===== src/rtl/uart_rx_param.sv =====
// Parametrised UART receiver: 5..9 data bits, none/odd/even parity, 1 or 2 stop bits,
// with valid strobe and parity/framing flags. Define UART_RX_MAJORITY_EN for 3-sample majority voting.
module uart_rx_param #(
    parameter int CLOCK_FREQ = 50000000,
    parameter int BAUD_RATE  = 9600,
    parameter int DATA_BITS  = 8,
    parameter int PARITY     = 0,
    parameter int STOP_BITS  = 1
) (
    input  logic                 clk,
    input  logic                 rst_n,
    input  logic                 data_in,
    output logic [DATA_BITS-1:0] rx_data,
    output logic                 rx_valid,
    output logic                 parity_err,
    output logic                 frame_err,
    output logic                 rx_busy
);

    localparam int CLKS_PER_BIT = CLOCK_FREQ / BAUD_RATE;
    localparam int MID          = (CLKS_PER_BIT - 1) / 2;
    localparam int CNT_W        = ($clog2(CLKS_PER_BIT) < 1) ? 1 : $clog2(CLKS_PER_BIT);
    localparam int IDX_W        = ($clog2(DATA_BITS) < 1) ? 1 : $clog2(DATA_BITS);

    localparam logic [CNT_W-1:0] CNT_LAST = CNT_W'(CLKS_PER_BIT - 1);
`ifdef UART_RX_MAJORITY_EN
    localparam logic [CNT_W-1:0] SAMPLE_AT = CNT_W'(MID + 1);
`else
    localparam logic [CNT_W-1:0] SAMPLE_AT = CNT_W'(MID);
`endif
    localparam logic [IDX_W-1:0] LAST_IDX  = IDX_W'(DATA_BITS - 1);
    localparam logic             LAST_STOP = (STOP_BITS == 2) ? 1'b1 : 1'b0;

    typedef enum logic [2:0] {
        S_IDLE   = 3'd0,
        S_START  = 3'd1,
        S_DATA   = 3'd2,
        S_PARITY = 3'd3,
        S_STOP   = 3'd4
    } state_t;

    function automatic logic parity_bad(input logic [DATA_BITS-1:0] d, input logic p);
        logic bad;
        if (PARITY == 1) begin
            bad = ~(^d ^ p);
        end else if (PARITY == 2) begin
            bad = ^d ^ p;
        end else begin
            bad = 1'b0;
        end
        return bad;
    endfunction

    function automatic logic majority3(input logic a, input logic b, input logic c);
        return (a & b) | (a & c) | (b & c);
    endfunction

    state_t               state_q;
    logic                 sync1_q;
    logic                 sync_in_q;
    logic [CNT_W-1:0]     cnt_q;
    logic [IDX_W-1:0]     bit_idx_q;
    logic                 stop_idx_q;
    logic [DATA_BITS-1:0] shift_q;
    logic                 par_bad_q;
    logic                 stop_bad_q;
    logic                 armed_q;
    logic [DATA_BITS-1:0] rx_data_q;
    logic                 rx_valid_q;
    logic                 parity_err_q;
    logic                 frame_err_q;
    logic                 rx_busy_q;
    logic                 sample_tick_s;
    logic                 baud_tick_s;
    logic                 bit_s;

`ifndef SYNTHESIS
    initial begin
        if (CLKS_PER_BIT < 4 || DATA_BITS < 5 || DATA_BITS > 9 ||
            PARITY < 0 || PARITY > 2 || STOP_BITS < 1 || STOP_BITS > 2) begin
            $error("uart_rx_param: illegal parameters (CLKS_PER_BIT=%0d DATA_BITS=%0d PARITY=%0d STOP_BITS=%0d)",
                   CLKS_PER_BIT, DATA_BITS, PARITY, STOP_BITS);
        end
    end
`endif

    // Two-flop synchronizer; idles high so reset does not fake a start bit
    always_ff @(posedge clk or negedge rst_n) begin
        if (!rst_n) begin
            sync1_q   <= 1'b1;
            sync_in_q <= 1'b1;
        end else begin
            sync1_q   <= data_in;
            sync_in_q <= sync1_q;
        end
    end

`ifdef UART_RX_MAJORITY_EN
    logic maj0_q;
    logic maj1_q;

    // Capture the two early votes; the third is the live sample at MID+1
    always_ff @(posedge clk or negedge rst_n) begin
        if (!rst_n) begin
            maj0_q <= 1'b1;
            maj1_q <= 1'b1;
        end else begin
            if (cnt_q == CNT_W'(MID - 1)) begin
                maj0_q <= sync_in_q;
            end
            if (cnt_q == CNT_W'(MID)) begin
                maj1_q <= sync_in_q;
            end
        end
    end
`endif

    // Tick decode and the bit value used at each sample point
    always_comb begin
        sample_tick_s = (cnt_q == SAMPLE_AT);
        baud_tick_s   = (cnt_q == CNT_LAST);
`ifdef UART_RX_MAJORITY_EN
        bit_s         = majority3(maj0_q, maj1_q, sync_in_q);
`else
        bit_s         = sync_in_q;
`endif
    end

    // Receive FSM with registered outputs
    always_ff @(posedge clk or negedge rst_n) begin
        if (!rst_n) begin
            state_q      <= S_IDLE;
            cnt_q        <= '0;
            bit_idx_q    <= '0;
            stop_idx_q   <= 1'b0;
            shift_q      <= '0;
            par_bad_q    <= 1'b0;
            stop_bad_q   <= 1'b0;
            armed_q      <= 1'b1;
            rx_data_q    <= '0;
            rx_valid_q   <= 1'b0;
            parity_err_q <= 1'b0;
            frame_err_q  <= 1'b0;
            rx_busy_q    <= 1'b0;
        end else begin
            rx_valid_q <= 1'b0;
            case (state_q)
                S_IDLE: begin
                    cnt_q      <= '0;
                    bit_idx_q  <= '0;
                    stop_idx_q <= 1'b0;
                    // After a break the line must be seen high before a new start counts
                    if (!armed_q) begin
                        armed_q <= sync_in_q;
                    end else if (!sync_in_q) begin
                        state_q    <= S_START;
                        rx_busy_q  <= 1'b1;
                        par_bad_q  <= 1'b0;
                        stop_bad_q <= 1'b0;
                    end
                end
                S_START: begin
                    cnt_q <= cnt_q + CNT_W'(1);
                    if (sample_tick_s && bit_s) begin
                        state_q   <= S_IDLE;
                        rx_busy_q <= 1'b0;
                        cnt_q     <= '0;
                    end else if (baud_tick_s) begin
                        state_q <= S_DATA;
                        cnt_q   <= '0;
                    end
                end
                S_DATA: begin
                    cnt_q <= cnt_q + CNT_W'(1);
                    // LSB arrives first, so shifting in at the top leaves it at bit 0
                    if (sample_tick_s) begin
                        shift_q <= {bit_s, shift_q[DATA_BITS-1:1]};
                    end
                    if (baud_tick_s) begin
                        cnt_q <= '0;
                        if (bit_idx_q == LAST_IDX) begin
                            state_q <= (PARITY != 0) ? S_PARITY : S_STOP;
                        end else begin
                            bit_idx_q <= bit_idx_q + IDX_W'(1);
                        end
                    end
                end
                S_PARITY: begin
                    cnt_q <= cnt_q + CNT_W'(1);
                    if (sample_tick_s) begin
                        par_bad_q <= parity_bad(shift_q, bit_s);
                    end
                    if (baud_tick_s) begin
                        state_q <= S_STOP;
                        cnt_q   <= '0;
                    end
                end
                S_STOP: begin
                    cnt_q <= cnt_q + CNT_W'(1);
                    if (sample_tick_s) begin
                        if (stop_idx_q == LAST_STOP) begin
                            // Finish at mid-stop so a back-to-back start edge is not missed
                            rx_data_q    <= shift_q;
                            rx_valid_q   <= 1'b1;
                            parity_err_q <= par_bad_q;
                            frame_err_q  <= stop_bad_q | ~bit_s;
                            state_q      <= S_IDLE;
                            rx_busy_q    <= 1'b0;
                            cnt_q        <= '0;
                            armed_q      <= bit_s;
                        end else begin
                            stop_bad_q <= stop_bad_q | ~bit_s;
                        end
                    end else if (baud_tick_s) begin
                        stop_idx_q <= ~stop_idx_q;
                        cnt_q      <= '0;
                    end
                end
                default: begin
                    state_q   <= S_IDLE;
                    rx_busy_q <= 1'b0;
                    cnt_q     <= '0;
                end
            endcase
        end
    end

    assign rx_data    = rx_data_q;
    assign rx_valid   = rx_valid_q;
    assign parity_err = parity_err_q;
    assign frame_err  = frame_err_q;
    assign rx_busy    = rx_busy_q;

endmodule

===== config.mk =====
export PLATFORM = asap7
export DESIGN_NAME = uart_rx_param
export DESIGN_NICKNAME = d
export VERILOG_FILES = /design/src/rtl/uart_rx_param.sv
export SDC_FILE = /design/constraint.sdc
export NUM_CORES = 1
export LEC_CHECK = 0
export ABC_CLOCK_PERIOD_IN_PS = 327
export BUFFER_PORTS_ARGS = -buffer_cell BUFx2_ASAP7_75t_R
export CAP_MARGIN = 20
export CORE_MARGIN = 2
export CORE_UTILIZATION = 40
export CORNER = BC
export CTS_CLUSTER_DIAMETER = 20
export DETAILED_ROUTE_END_ITERATION = 6
export MAX_ROUTING_LAYER = M5
export PLACE_DENSITY = 0.67
export SYNTH_ARGS = -nofsm -noshare
export SYNTH_HDL_FRONTEND = slang
export SYNTH_SLANG_ARGS = --single-unit

===== constraint.sdc =====
# times in ps, capacitances in fF
create_clock -name clk -period 327 [get_ports clk]
set_clock_uncertainty 15 [all_clocks]
set_input_delay 32.7 -clock clk [delete_from_list [all_inputs] [get_ports clk]]
set_output_delay 32.7 -clock clk [all_outputs]
set_load 5 [all_outputs]

Word level (Yosys, flattened, before mapping) --
Index checks and enable logic that the tools add are counted.
Cells by class: reductions and logical operators 15, magnitude comparators 0, equal/unequal tests 21, $mul 0, bitwise logic cells 4, shift-type cells 0, divide/modulo/power cells 0, mux-type cells 41, add/subtract/negate cells 2
Operator list (number):
- 2-to-1 mux 13 bit | 4
- one-hot mux 13 bit (3 select lines) | 1
- 2-to-1 mux 3 bit | 11
- != test 2 bit (second input constant) | 13
- 2-to-1 mux 1 bit | 18
- one-hot mux 3 bit (5 select lines) | 1
- adder 13 x 1 -> 13 bit (second input constant) | 1
- equality test 13 x 12 -> 1 bit (second input constant) | 1
- equality test 13 bit (second input constant) | 1
- AND reduction 3 bit | 4
- one-hot mux 1 bit (2 select lines) | 4
- AND reduction 8 bit | 1
- equality test 3 x 2 -> 1 bit (second input constant) | 2
- equality test 3 bit (second input constant) | 2
- one-hot mux 3 bit (2 select lines) | 1
- AND reduction 6 bit | 1
- nonzero test 2 bit | 3
- AND reduction 5 bit | 1
- one-hot mux 1 bit (4 select lines) | 1
- AND reduction 4 bit | 1
- adder 3 x 1 -> 3 bit (second input constant) | 1
- equality test 3 x 1 -> 1 bit (second input constant) | 1
- logical NOT 3 bit | 1
- != test 3 bit (second input constant) | 1
- 5 further kinds | 7
Storage, ports and cells: register bits after elaboration 45, logic and storage cells 98, bits in latches 0, ROM bits 0, memories 0, output and inout port bits 12, memory bits (writable) 0

Longest topological paths before layout --
Gate-level depths: netlist of the first run.
depth in word-level cells 5, gate-level depth with buffers 8

Worst setup path before layout of the first run --
Ideal clock, no wire load.
path type reg2reg, start point register cnt_q[0], end point register bit_idx_q[2], clock period less this slack 244.1 ps, cell stages (with the launch flop) 7, slack 82.9 ps, data arrival time 213.7 ps, path buffers 1, path through DFFASRHQNx1 -> OR3x2 -> OR5x1 -> OR5x1 -> BUFx6f -> OR3x4 -> OAI22x1
On the way: longest elaborated chain between the ends 3
RTL lines:
- start: declaration | line 61 | logic [CNT_W-1:0] cnt_q;
- start signal: assignment | line 163 | cnt_q <= cnt_q + CNT_W'(1);
- start signal: assignment | line 174 | cnt_q <= cnt_q + CNT_W'(1);
- start signal: assignment | line 189 | cnt_q <= cnt_q + CNT_W'(1);
- equality test 13 bit | line 121 | baud_tick_s = (cnt_q == CNT_LAST);
- != test 2 bit (no source line)
- AND reduction 3 bit (no source line)
- end signal: assignment | line 184 | bit_idx_q <= bit_idx_q + IDX_W'(1);
- end: declaration | line 62 | logic [IDX_W-1:0] bit_idx_q;
No other way between the ends. A chain may end at the register's enable or synchronous reset.

Worst setup path in the final report of the first run --
start point register cnt_q[0], end point register bit_idx_q[0]
Same word-level chain as after synthesis.

==> impl_metrics.ini, run 1 <==
[sta]
setup_viol = 0
slew_viol_final = 0
period_minus_slack_ps = 266.9
fmax_mhz = 3746
max-slew-margin-rel = 0.5591
period_share = 0.8163
timing.hold.ws_ps = 6.757
worst_pin_slew_ps = 141.1
hold_viol_final = 0
setup_tns_ps = 0
rsz0062_at_grt = false

[power_and_ir_drop]
power_leakage_uw = 0.01625
clockPowerShare = 0.291
p_comb_frac = 0.292
seqPwrFrac = 0.418
p_per_area_nw_per_um2 = 9600
netSwitchingPower_uw = 144.9
swShare = 0.4144
intPower_uw = 204.8
vdd.ir_drop.worst_mv = 2.301

[synthesis]
postSynthAreaPerCell_um2 = 0.1497
synthFlopType = DFFASRHQNx1
synth_compound_area_frac = 0.1547
syn_area_um2 = 31.29
yosys_warnings = 1
synth-adder-area-share = 0
synth_comb_area_leader = simple AND/OR/NAND/NOR gates
ys_seq_elements = 43
synth_xor_area_frac = 0.02097
synth-simple-area-share = 0.2339
yosysUniqueCellTypes = 31
netlist_instances = 209
synth-seq-area-share = 0.5210
async_flop_share = 1.000

[cts]
cts_tree = done
cts_sinks = 43
clockBufferDepth = 2
cts-root-buf = BUFx2
cts_htree_levels = 2
clock_latency_ps = 42
postCtsSetupBuffers = 0
ctsHoldBuffers = 4
path_clk_slew_ps = 33
cts_made_buffers = 5
cts_resized = 0

[critical_path]
critPathMaxFanout = 10
critical_path_class = flip-flop to flip-flop
start_kind = flip-flop
cp_cell_sequence = OR3x2 -> OR5x1 -> OR5x1 -> OR3x4 -> AOI22x1
critPathCaptureType = flip-flop
cp_data_arrival_time_ps = 280
critical_path_required_ps = 340
cp_common_cell = OR5x1
cp_slowest_stage_delay_ps = 60
critical_path.top_delay_family = simple AND/OR/NAND/NOR gates
crit_buf_inv = 0
cp_slowest_cell = DFFASRHQNx1

[routing]
post_drt_wl_per_cell_um = 1.478
firstDrtPassIters = 3
wl_m3_um = 255
via_count = 1988
drc = 0
wl_um = 495
via_per_inst = 5.934
drt-initial-drc-count = 76
wl_m4_um = 33
wl_m2_um = 190
drtAntennaViolNets = 0

[floorplanning]
initial_utilization = 0.4140
io_pins = 15
die_x_um = 12.84
design.core.area_um2 = 75.58
die_y_um = 12.84
die-area_um2 = 165.0
row_count = 32

[cells_and_area]
drive_gt1_frac = 0.2325
final_cell_mix = DFFASRHQNx1, TIEHIx1, INVx1
area_delta_synth_final_pct = 16.40
antenna_cells = 0
nets = 273

[global_route]
overflow = 0
grt_max_degree = 44
grt.total_usage = 0.04914
grt_pass1_wl_um = 836
grt_pass1_vias = 1806

[placed_design]
dp_hpwl_um = 367.2
io_buffer_count = 13
gp_congestion = 0.6113

[run_status]
outcome = finished, final reports clean

[min_path]
hp-class = input pin to flip-flop

[flow_run]
max_cap_violations = 0
## through the flow
step / total power, uW / area [um2] / utilization / setup slack (ps) / instances
4_1_cts: 351.2 / 36.42 / 0.4819 / 60.61 / 335
3_5_place_dp: 250.5 / 35.28 / 0.4668 / 67.69 / 323
6_report: 349.7 / 36.42 / 0.4819 / 60.07 / 335
5_1_grt: 363.8 / 36.42 / 0.4819 / 54.74 / 335
3_3_place_gp: 250.1 / 35.28 / 0.4668 / 69.61 / 323
2_1_floorplan: 233.4 / 33.13 / - / 82.92 / 251
## power by group through the flow
stage | Clock [uW] | Combinational, uW | Sequential, uW
floorplan | 0 | 84.8 | 149
global placement | 0 | 101 | 149
detailed placement | 0 | 100 | 150
CTS | 103 | 102 | 146
global route | 110 | 107 | 147
finish | 102 | 102 | 146
## worst reg2reg max path, delay by kind of cell (launching register included)
| kind | cells | stage delay (ps) |
|---|---|---|
| compound gates | 1 | 11 |
| simple gates | 4 | 168 |
| flops | 1 | 60 |
## path summary, 6_finish.rpt
kind                       slack, ps      from  depth (start not counted)           end
max in group asynchronous        230     rst_n                          2       sync1_q
min                                7   data_in                          4       sync1_q
max                               60  cnt_q[0]                          5  bit_idx_q[0]
min in group asynchronous          8     rst_n                          2  bit_idx_q[2]
max reg2reg                       60  cnt_q[0]                          5  bit_idx_q[0]
min reg2reg                       19   sync1_q                          1         bit_s
## cell type report
type / count / area, um2
fill: 405 / 39.16
timing repair buffer: 17 / 1.239
tie: 44 / 1.925
clock buffer: 5 / 0.3645
inverter: 32 / 1.429
multi-input combinational: 127 / 12.82
sequential: 43 / 16.30
clock inverter: 3 / 0.4811
tap: 64 / 1.866
## registers in the layout, summed over array words and instances, names as in the netlist
| name | count |
|---|---|
| stop_bad_q | 1 |
| rx_data | 8 |
| cnt_q | 13 |
| frame_err | 1 |
| bit_s | 1 |
| state_q | 3 |
| shift_q | 8 |
| rx_valid | 1 |
| armed_q | 1 |
| rx_busy | 1 |
| sync1_q | 1 |
| stop_idx_q | 1 |
| bit_idx_q | 3 |
## synthesized netlist by cell type (2+ instances only)
master | n | area (um2)
AND2x2 | 11 | 0.9623
AND3x1 | 18 | 1.575
AO21x1 | 9 | 0.7873
AO22x1 | 2 | 0.2624
AO32x1 | 4 | 0.4666
AOI21x1 | 7 | 0.8165
BUFx6f | 4 | 0.5832
DFFASRHQNx1 | 43 | 16.30
INVx1 | 31 | 1.356
NAND2x1 | 22 | 1.925
NOR2x1 | 4 | 0.3499
NOR3x1 | 2 | 0.3208
OA21x2 | 14 | 1.429
OAI21x1 | 4 | 0.4666
OR2x2 | 4 | 0.3499
OR3x1 | 6 | 0.5249
OR3x2 | 3 | 0.3062
OR4x1 | 4 | 0.4082
OR5x1 | 4 | 0.4666
XOR2x2 | 2 | 0.3208
## per-layer routing
metal / GRT usage / share of wire / vias to the layer above
M2: 0.08234 / 0.38 / 1114
M6: - / 0 / 0
M1: - / - / 772
M5: 0.01158 / 0.030 / 0
M4: 0.01274 / 0.067 / 17
M3: 0.07664 / 0.52 / 85
M7: - / 0 / -
## kinds of logic (layout without fill, tap and decap cells)
| group | after synthesis | after routing |
|---|---|---|
| xor gates and xnor gates | 4 | 4 |
| DFF | 43 | 43 |
| AOI/OAI and AO/OA | 44 | 44 |
| and+or+nand+nor | 79 | 79 |
| buffers and inverters | 37 | 57 |
| other | 2 | 44 |
(Power assumes the default switching activity.)
==> run 2, diff against run 1 <==
--- a/config.mk
+++ b/config.mk
@@ -5,7 +5,7 @@
 export SDC_FILE = /design/constraint.sdc
 export NUM_CORES = 1
 export LEC_CHECK = 0
-export ABC_CLOCK_PERIOD_IN_PS = 327
+export ABC_CLOCK_PERIOD_IN_PS = 255
 export BUFFER_PORTS_ARGS = -buffer_cell BUFx2_ASAP7_75t_R
 export CAP_MARGIN = 20
 export CORE_MARGIN = 2
==> constraint.sdc (replaced) <==
# times in ps, capacitances in fF
create_clock -name clk -period 255 [get_ports clk]
set_clock_uncertainty 15 [all_clocks]
set_input_delay 25.5 -clock clk [delete_from_list [all_inputs] [get_ports clk]]
set_output_delay 25.5 -clock clk [all_outputs]
set_load 5 [all_outputs]
==> run 2 against run 1 <==
- setup slack got worse by 49 ps
- design area increased by 4.4%
- sequential cell count unchanged
- cell count increased by 5.7%
==> impl_metrics.ini, run 2 (synthesized netlist as in run 1, its figures left out) <==
[sta]
period_minus_slack_ps = 243.5
setup_tns_ps = 0
worst_pin_slew_ps = 92.20
rsz0062_at_grt = false
period_share = 0.9550
setup_viol = 0
fmax_mhz = 4106
max-slew-margin-rel = 0.7119
hold_viol_final = 0
slew_viol_final = 0

[floorplanning]
row_count = 32
die-area_um2 = 165.0
design.core.area_um2 = 75.58
io_pins = 15
die_y_um = 12.84
initial_utilization = 0.4140
die_x_um = 12.84

[cts]
path_clk_slew_ps = 29
cts-root-buf = BUFx2
clock_latency_ps = 41
ctsHoldBuffers = 8
clockBufferDepth = 2
postCtsSetupBuffers = 0
cts_tree = done
cts_htree_levels = 2
cts_sinks = 43
cts_made_buffers = 5
cts_resized = 0

[cells_and_area]
largest_reg_flops = 13
layoutNonFillerInstCount = 354
fin_util = 0.5029
nets = 292
antenna_cells = 0
final_area_um2 = 38.01
regMostFlops = cnt_q
area_delta_synth_final_pct = 21.48
drive_gt1_frac = 0.2828
final_cell_mix = DFFASRHQNx1, TIEHIx1, INVx1

[routing]
drt-initial-drc-count = 61
firstDrtPassIters = 4
drtAntennaViolNets = 0
post_drt_wl_per_cell_um = 1.523
wl_m3_um = 278
via_per_inst = 5.822
via_count = 2061
wl_um = 539
wl_m4_um = 27
wl_m2_um = 218
drc = 0

[flow_run]
max_cap_violations = 0

[global_route]
grt_pass1_wl_um = 917
grt_max_degree = 29
grt-busiest-layer = M2
gr-usage-m4 = 0.01298
grt.total_usage = 0.05492
grt_pass1_vias = 1980
overflow = 0
grtUsagem2 = 0.09024
m3_usage = 0.08817

[critical_path]
critical_path_class = flip-flop to flip-flop
critPathCaptureType = flip-flop
start_kind = flip-flop
critPathMaxFanout = 8
cp_data_arrival_time_ps = 255
critical_path_required_ps = 267

[placed_design]
dp_hpwl_um = 393.3
placed_area_um2 = 36.51
io_buffer_count = 13
dp_cells = 337
gp_congestion = 0.6273

[power_and_ir_drop]
power_leakage_uw = 0.01865
p_total_uw = 485.8
p_per_area_nw_per_um2 = 12780
vdd.ir_drop.worst_mv = 3.159

[min_path]
hp-class = input pin to async pin

[run_status]
outcome = finished, final reports clean
run 2: worst max-delay path, stage by stage, from the launching register on:
cell and delay, ps:
DFFASRHQNx1 53, OR3x2 28, OR5x1 32, OR5x1 49, OR3x4 40, OAI22x1 11
run 2: path summary, 6_finish.rpt:
path                            slack, ps  cells past startpoint      from      endpoint
worst max register to register         11                      5  cnt_q[1]  bit_idx_q[2]
worst max-delay path                   11                      5  cnt_q[1]  bit_idx_q[2]
min in group clk                       14                      5   data_in       sync1_q
worst min register to register         16                      1   sync1_q         bit_s
worst min-delay path                   11                      5     rst_n     cnt_q[11]
max in group asynchronous             173                      5     rst_n    shift_q[3]
run 2: layout make-up:
type	count	area, um2
clock inverters	1	0.07290
repair buffers	36	2.829
multi-input cells	127	12.82
inverters	32	1.429
clock buffers	7	0.7727
fillers	395	37.57
tie cells	44	1.925
flip-flops and latches	43	16.30
well taps	64	1.866
run 2: metrics by stage:
step / hold WS, ps / worst slack [ps]
floorplan: -15.29 / 10.92
global placement: 11.66 / 22.36
detailed placement: 11.69 / 18.57
CTS: 0.6135 / 12.76
global route: 11.72 / 7.264
finish: 10.74 / 11.48
run 2: report_power, final:
part	switching (uW)	internal (uW)	leakage, uW
Clock	83.0	73.1	0.000647
Sequential	12.5	170	0.00440
Combinational	81.7	65.5	0.0136
run 2: layer usage:
layer,part of all wire,up-vias
M5,0.026,0
M1,-,810
M2,0.40,1165
M6,0,0
M3,0.52,69
M7,0,-
M4,0.050,17
==> run 3, diff against run 2 <==
--- a/config.mk
+++ b/config.mk
@@ -5,7 +5,7 @@
 export SDC_FILE = /design/constraint.sdc
 export NUM_CORES = 1
 export LEC_CHECK = 0
-export ABC_CLOCK_PERIOD_IN_PS = 255
+export ABC_CLOCK_PERIOD_IN_PS = 250
 export BUFFER_PORTS_ARGS = -buffer_cell BUFx2_ASAP7_75t_R
 export CAP_MARGIN = 20
 export CORE_MARGIN = 2
==> constraint.sdc (replaced) <==
# times in ps, capacitances in fF
create_clock -name clk -period 250 [get_ports clk]
set_clock_uncertainty 15 [all_clocks]
set_input_delay 25 -clock clk [delete_from_list [all_inputs] [get_ports clk]]
set_output_delay 25 -clock clk [all_outputs]
set_load 5 [all_outputs]
==> run 3 against run 2 <==
- sequential power about the same
- cell count rose by 1.1%
- setup slack got worse by 0.65 ps
- sequential cell count did not move
- non-clock buffer count is 4 higher
- first-iteration DRC count grew 67%
- utilization is 0.46 points higher
- critical path depth stayed put
- via count is 1.0% higher
- largest cell class unchanged
- highest routed layer unchanged
==> impl_metrics.ini, run 3 (synthesized netlist as in run 1, its figures left out) <==
[routing]
wl_m2_um = 218
wl_um = 542
wl_m3_um = 273
drc = 0
firstDrtPassIters = 3
via_count = 2082
drtAntennaViolNets = 0
post_drt_wl_per_cell_um = 1.514
wl_m4_um = 35
drt-initial-drc-count = 102
via_per_inst = 5.816

[sta]
worst_pin_slew_ps = 92.99
slew_viol_final = 0
period_minus_slack_ps = 239.2
rsz0062_at_grt = false
setup_tns_ps = 0
max-slew-margin-rel = 0.7094
hold_viol_final = 0
period_share = 0.9567
setup_viol = 0
fmax_mhz = 4181

[critical_path]
critPathMaxFanout = 6
cp_cell_sequence = OR3x2 -> OR5x1 -> OR5x1 -> OR3x4 -> AOI22x1
critPathCaptureType = flip-flop
critical_path_class = flip-flop to flip-flop
rr_endpoint = bit_idx_q[0]
cp_slowest_cell = DFFASRHQNx1
cp_common_cell = OR5x1
rr_worst_depth = 5
start_kind = flip-flop
cp_data_arrival_time_ps = 251
cp_slowest_stage_delay_ps = 53
critical_path_required_ps = 262
crit_start = cnt_q[0]
reg2reg_setup_slack_ps = 11
r2r-start = cnt_q[0]

[cts]
cts_tree = done
cts_made_buffers = 5
postCtsSetupBuffers = 0
cts_htree_levels = 2
clock_latency_ps = 43
clockBufferDepth = 2
cts_sinks = 43
cts_resized = 0
cts-root-buf = BUFx2
path_clk_slew_ps = 33

[cells_and_area]
area_delta_synth_final_pct = 22.60
nets = 296
antenna_cells = 0
final_cell_mix = DFFASRHQNx1, TIEHIx1, INVx1
largest_reg_flops = 13
fin_util = 0.5075
regMostFlops = cnt_q
drive_gt1_frac = 0.2925

[global_route]
overflow = 0
grt.total_usage = 0.05464
grt_max_degree = 28
grt_pass1_vias = 1936
grt_pass1_wl_um = 907

[power_and_ir_drop]
clockPowerShare = 0.281
power_leakage_uw = 0.01901
intPower_uw = 277.1
swShare = 0.4098
netSwitchingPower_uw = 192.4
p_per_area_nw_per_um2 = 12240
p_comb_frac = 0.322
vdd.ir_drop.worst_mv = 2.602
seqPwrFrac = 0.397

[floorplanning]
initial_utilization = 0.4140
die_y_um = 12.84
die-area_um2 = 165.0
design.core.area_um2 = 75.58
row_count = 32
die_x_um = 12.84
io_pins = 15

[placed_design]
gp_congestion = 0.6366
dp_hpwl_um = 404.6
io_buffer_count = 13

[flow_run]
max_cap_violations = 0

[run_status]
outcome = finished, final reports clean

[min_path]
hp-class = input pin to async pin
[run 3: cell type report]
type                       count  area (um2)
clock buffer                   5      0.3645
clock inverter                 3      0.4811
fill                         415       37.22
inverter                      32       1.429
multi-input combinational    127       12.82
sequential                    43       16.30
tap                           64       1.866
tie                           44       1.925
timing repair buffer          40       3.178
[run 3: metrics by stage]
step	instance area (um2)	power, uW	hold WS, ps	instances	setup slack (ps)
global placement	36.86	338.1	11.15	341	20.30
global route	38.36	489.3	9.836	358	4.828
detailed placement	36.86	339.3	11.37	341	19.54
finish	38.36	469.5	9.730	358	10.83
floorplan	33.13	305.2	-15.79	251	5.917
CTS	38.36	471.8	10.14	358	12.03
[run 3: power groups by stage]
stage / logic (uW) / registers, uW / clock network, uW
after global routing: 159 / 188 / 143
after floorplan: 111 / 194 / 0
after detailed placement: 147 / 192 / 0
after global placement: 147 / 191 / 0
final: 151 / 186 / 132
after CTS: 152 / 187 / 134
[run 3: per-layer routing]
layer,vias up,part of all wire,GRT usage
M2,1166,0.40,0.09562
M5,0,0.026,0.01182
M6,0,0,-
M7,-,0,-
M3,80,0.50,0.08304
M4,18,0.065,0.01346
M1,818,-,-
[run 3: critical path, delay by kind of cell (launching register included)]
kind	cells	cell delay (ps)
AOI/OAI and AO/OA	1	11
DFF	1	53
and+or+nand+nor	4	145
[run 3: timing repair]
| action | 4_1_cts | 5_1_grt |
|---|---|---|
| hold buffers | 9 | 0 |
| setup endpoints to repair | 0 | 0 |
| hold endpoints to repair | 29 | 0 |
[run 3: worst max-delay path by stage]
stage | end | slack (ps) | cells after the start
final | bit_idx_q[0] | 11 | 5
after global placement | cnt_q[12] | 20 | 6
after floorplan | bit_idx_q[2] | 6 | 6
after global routing | cnt_q[12] | 5 | 7
after detailed placement | cnt_q[12] | 20 | 7
after CTS | bit_idx_q[0] | 12 | 5
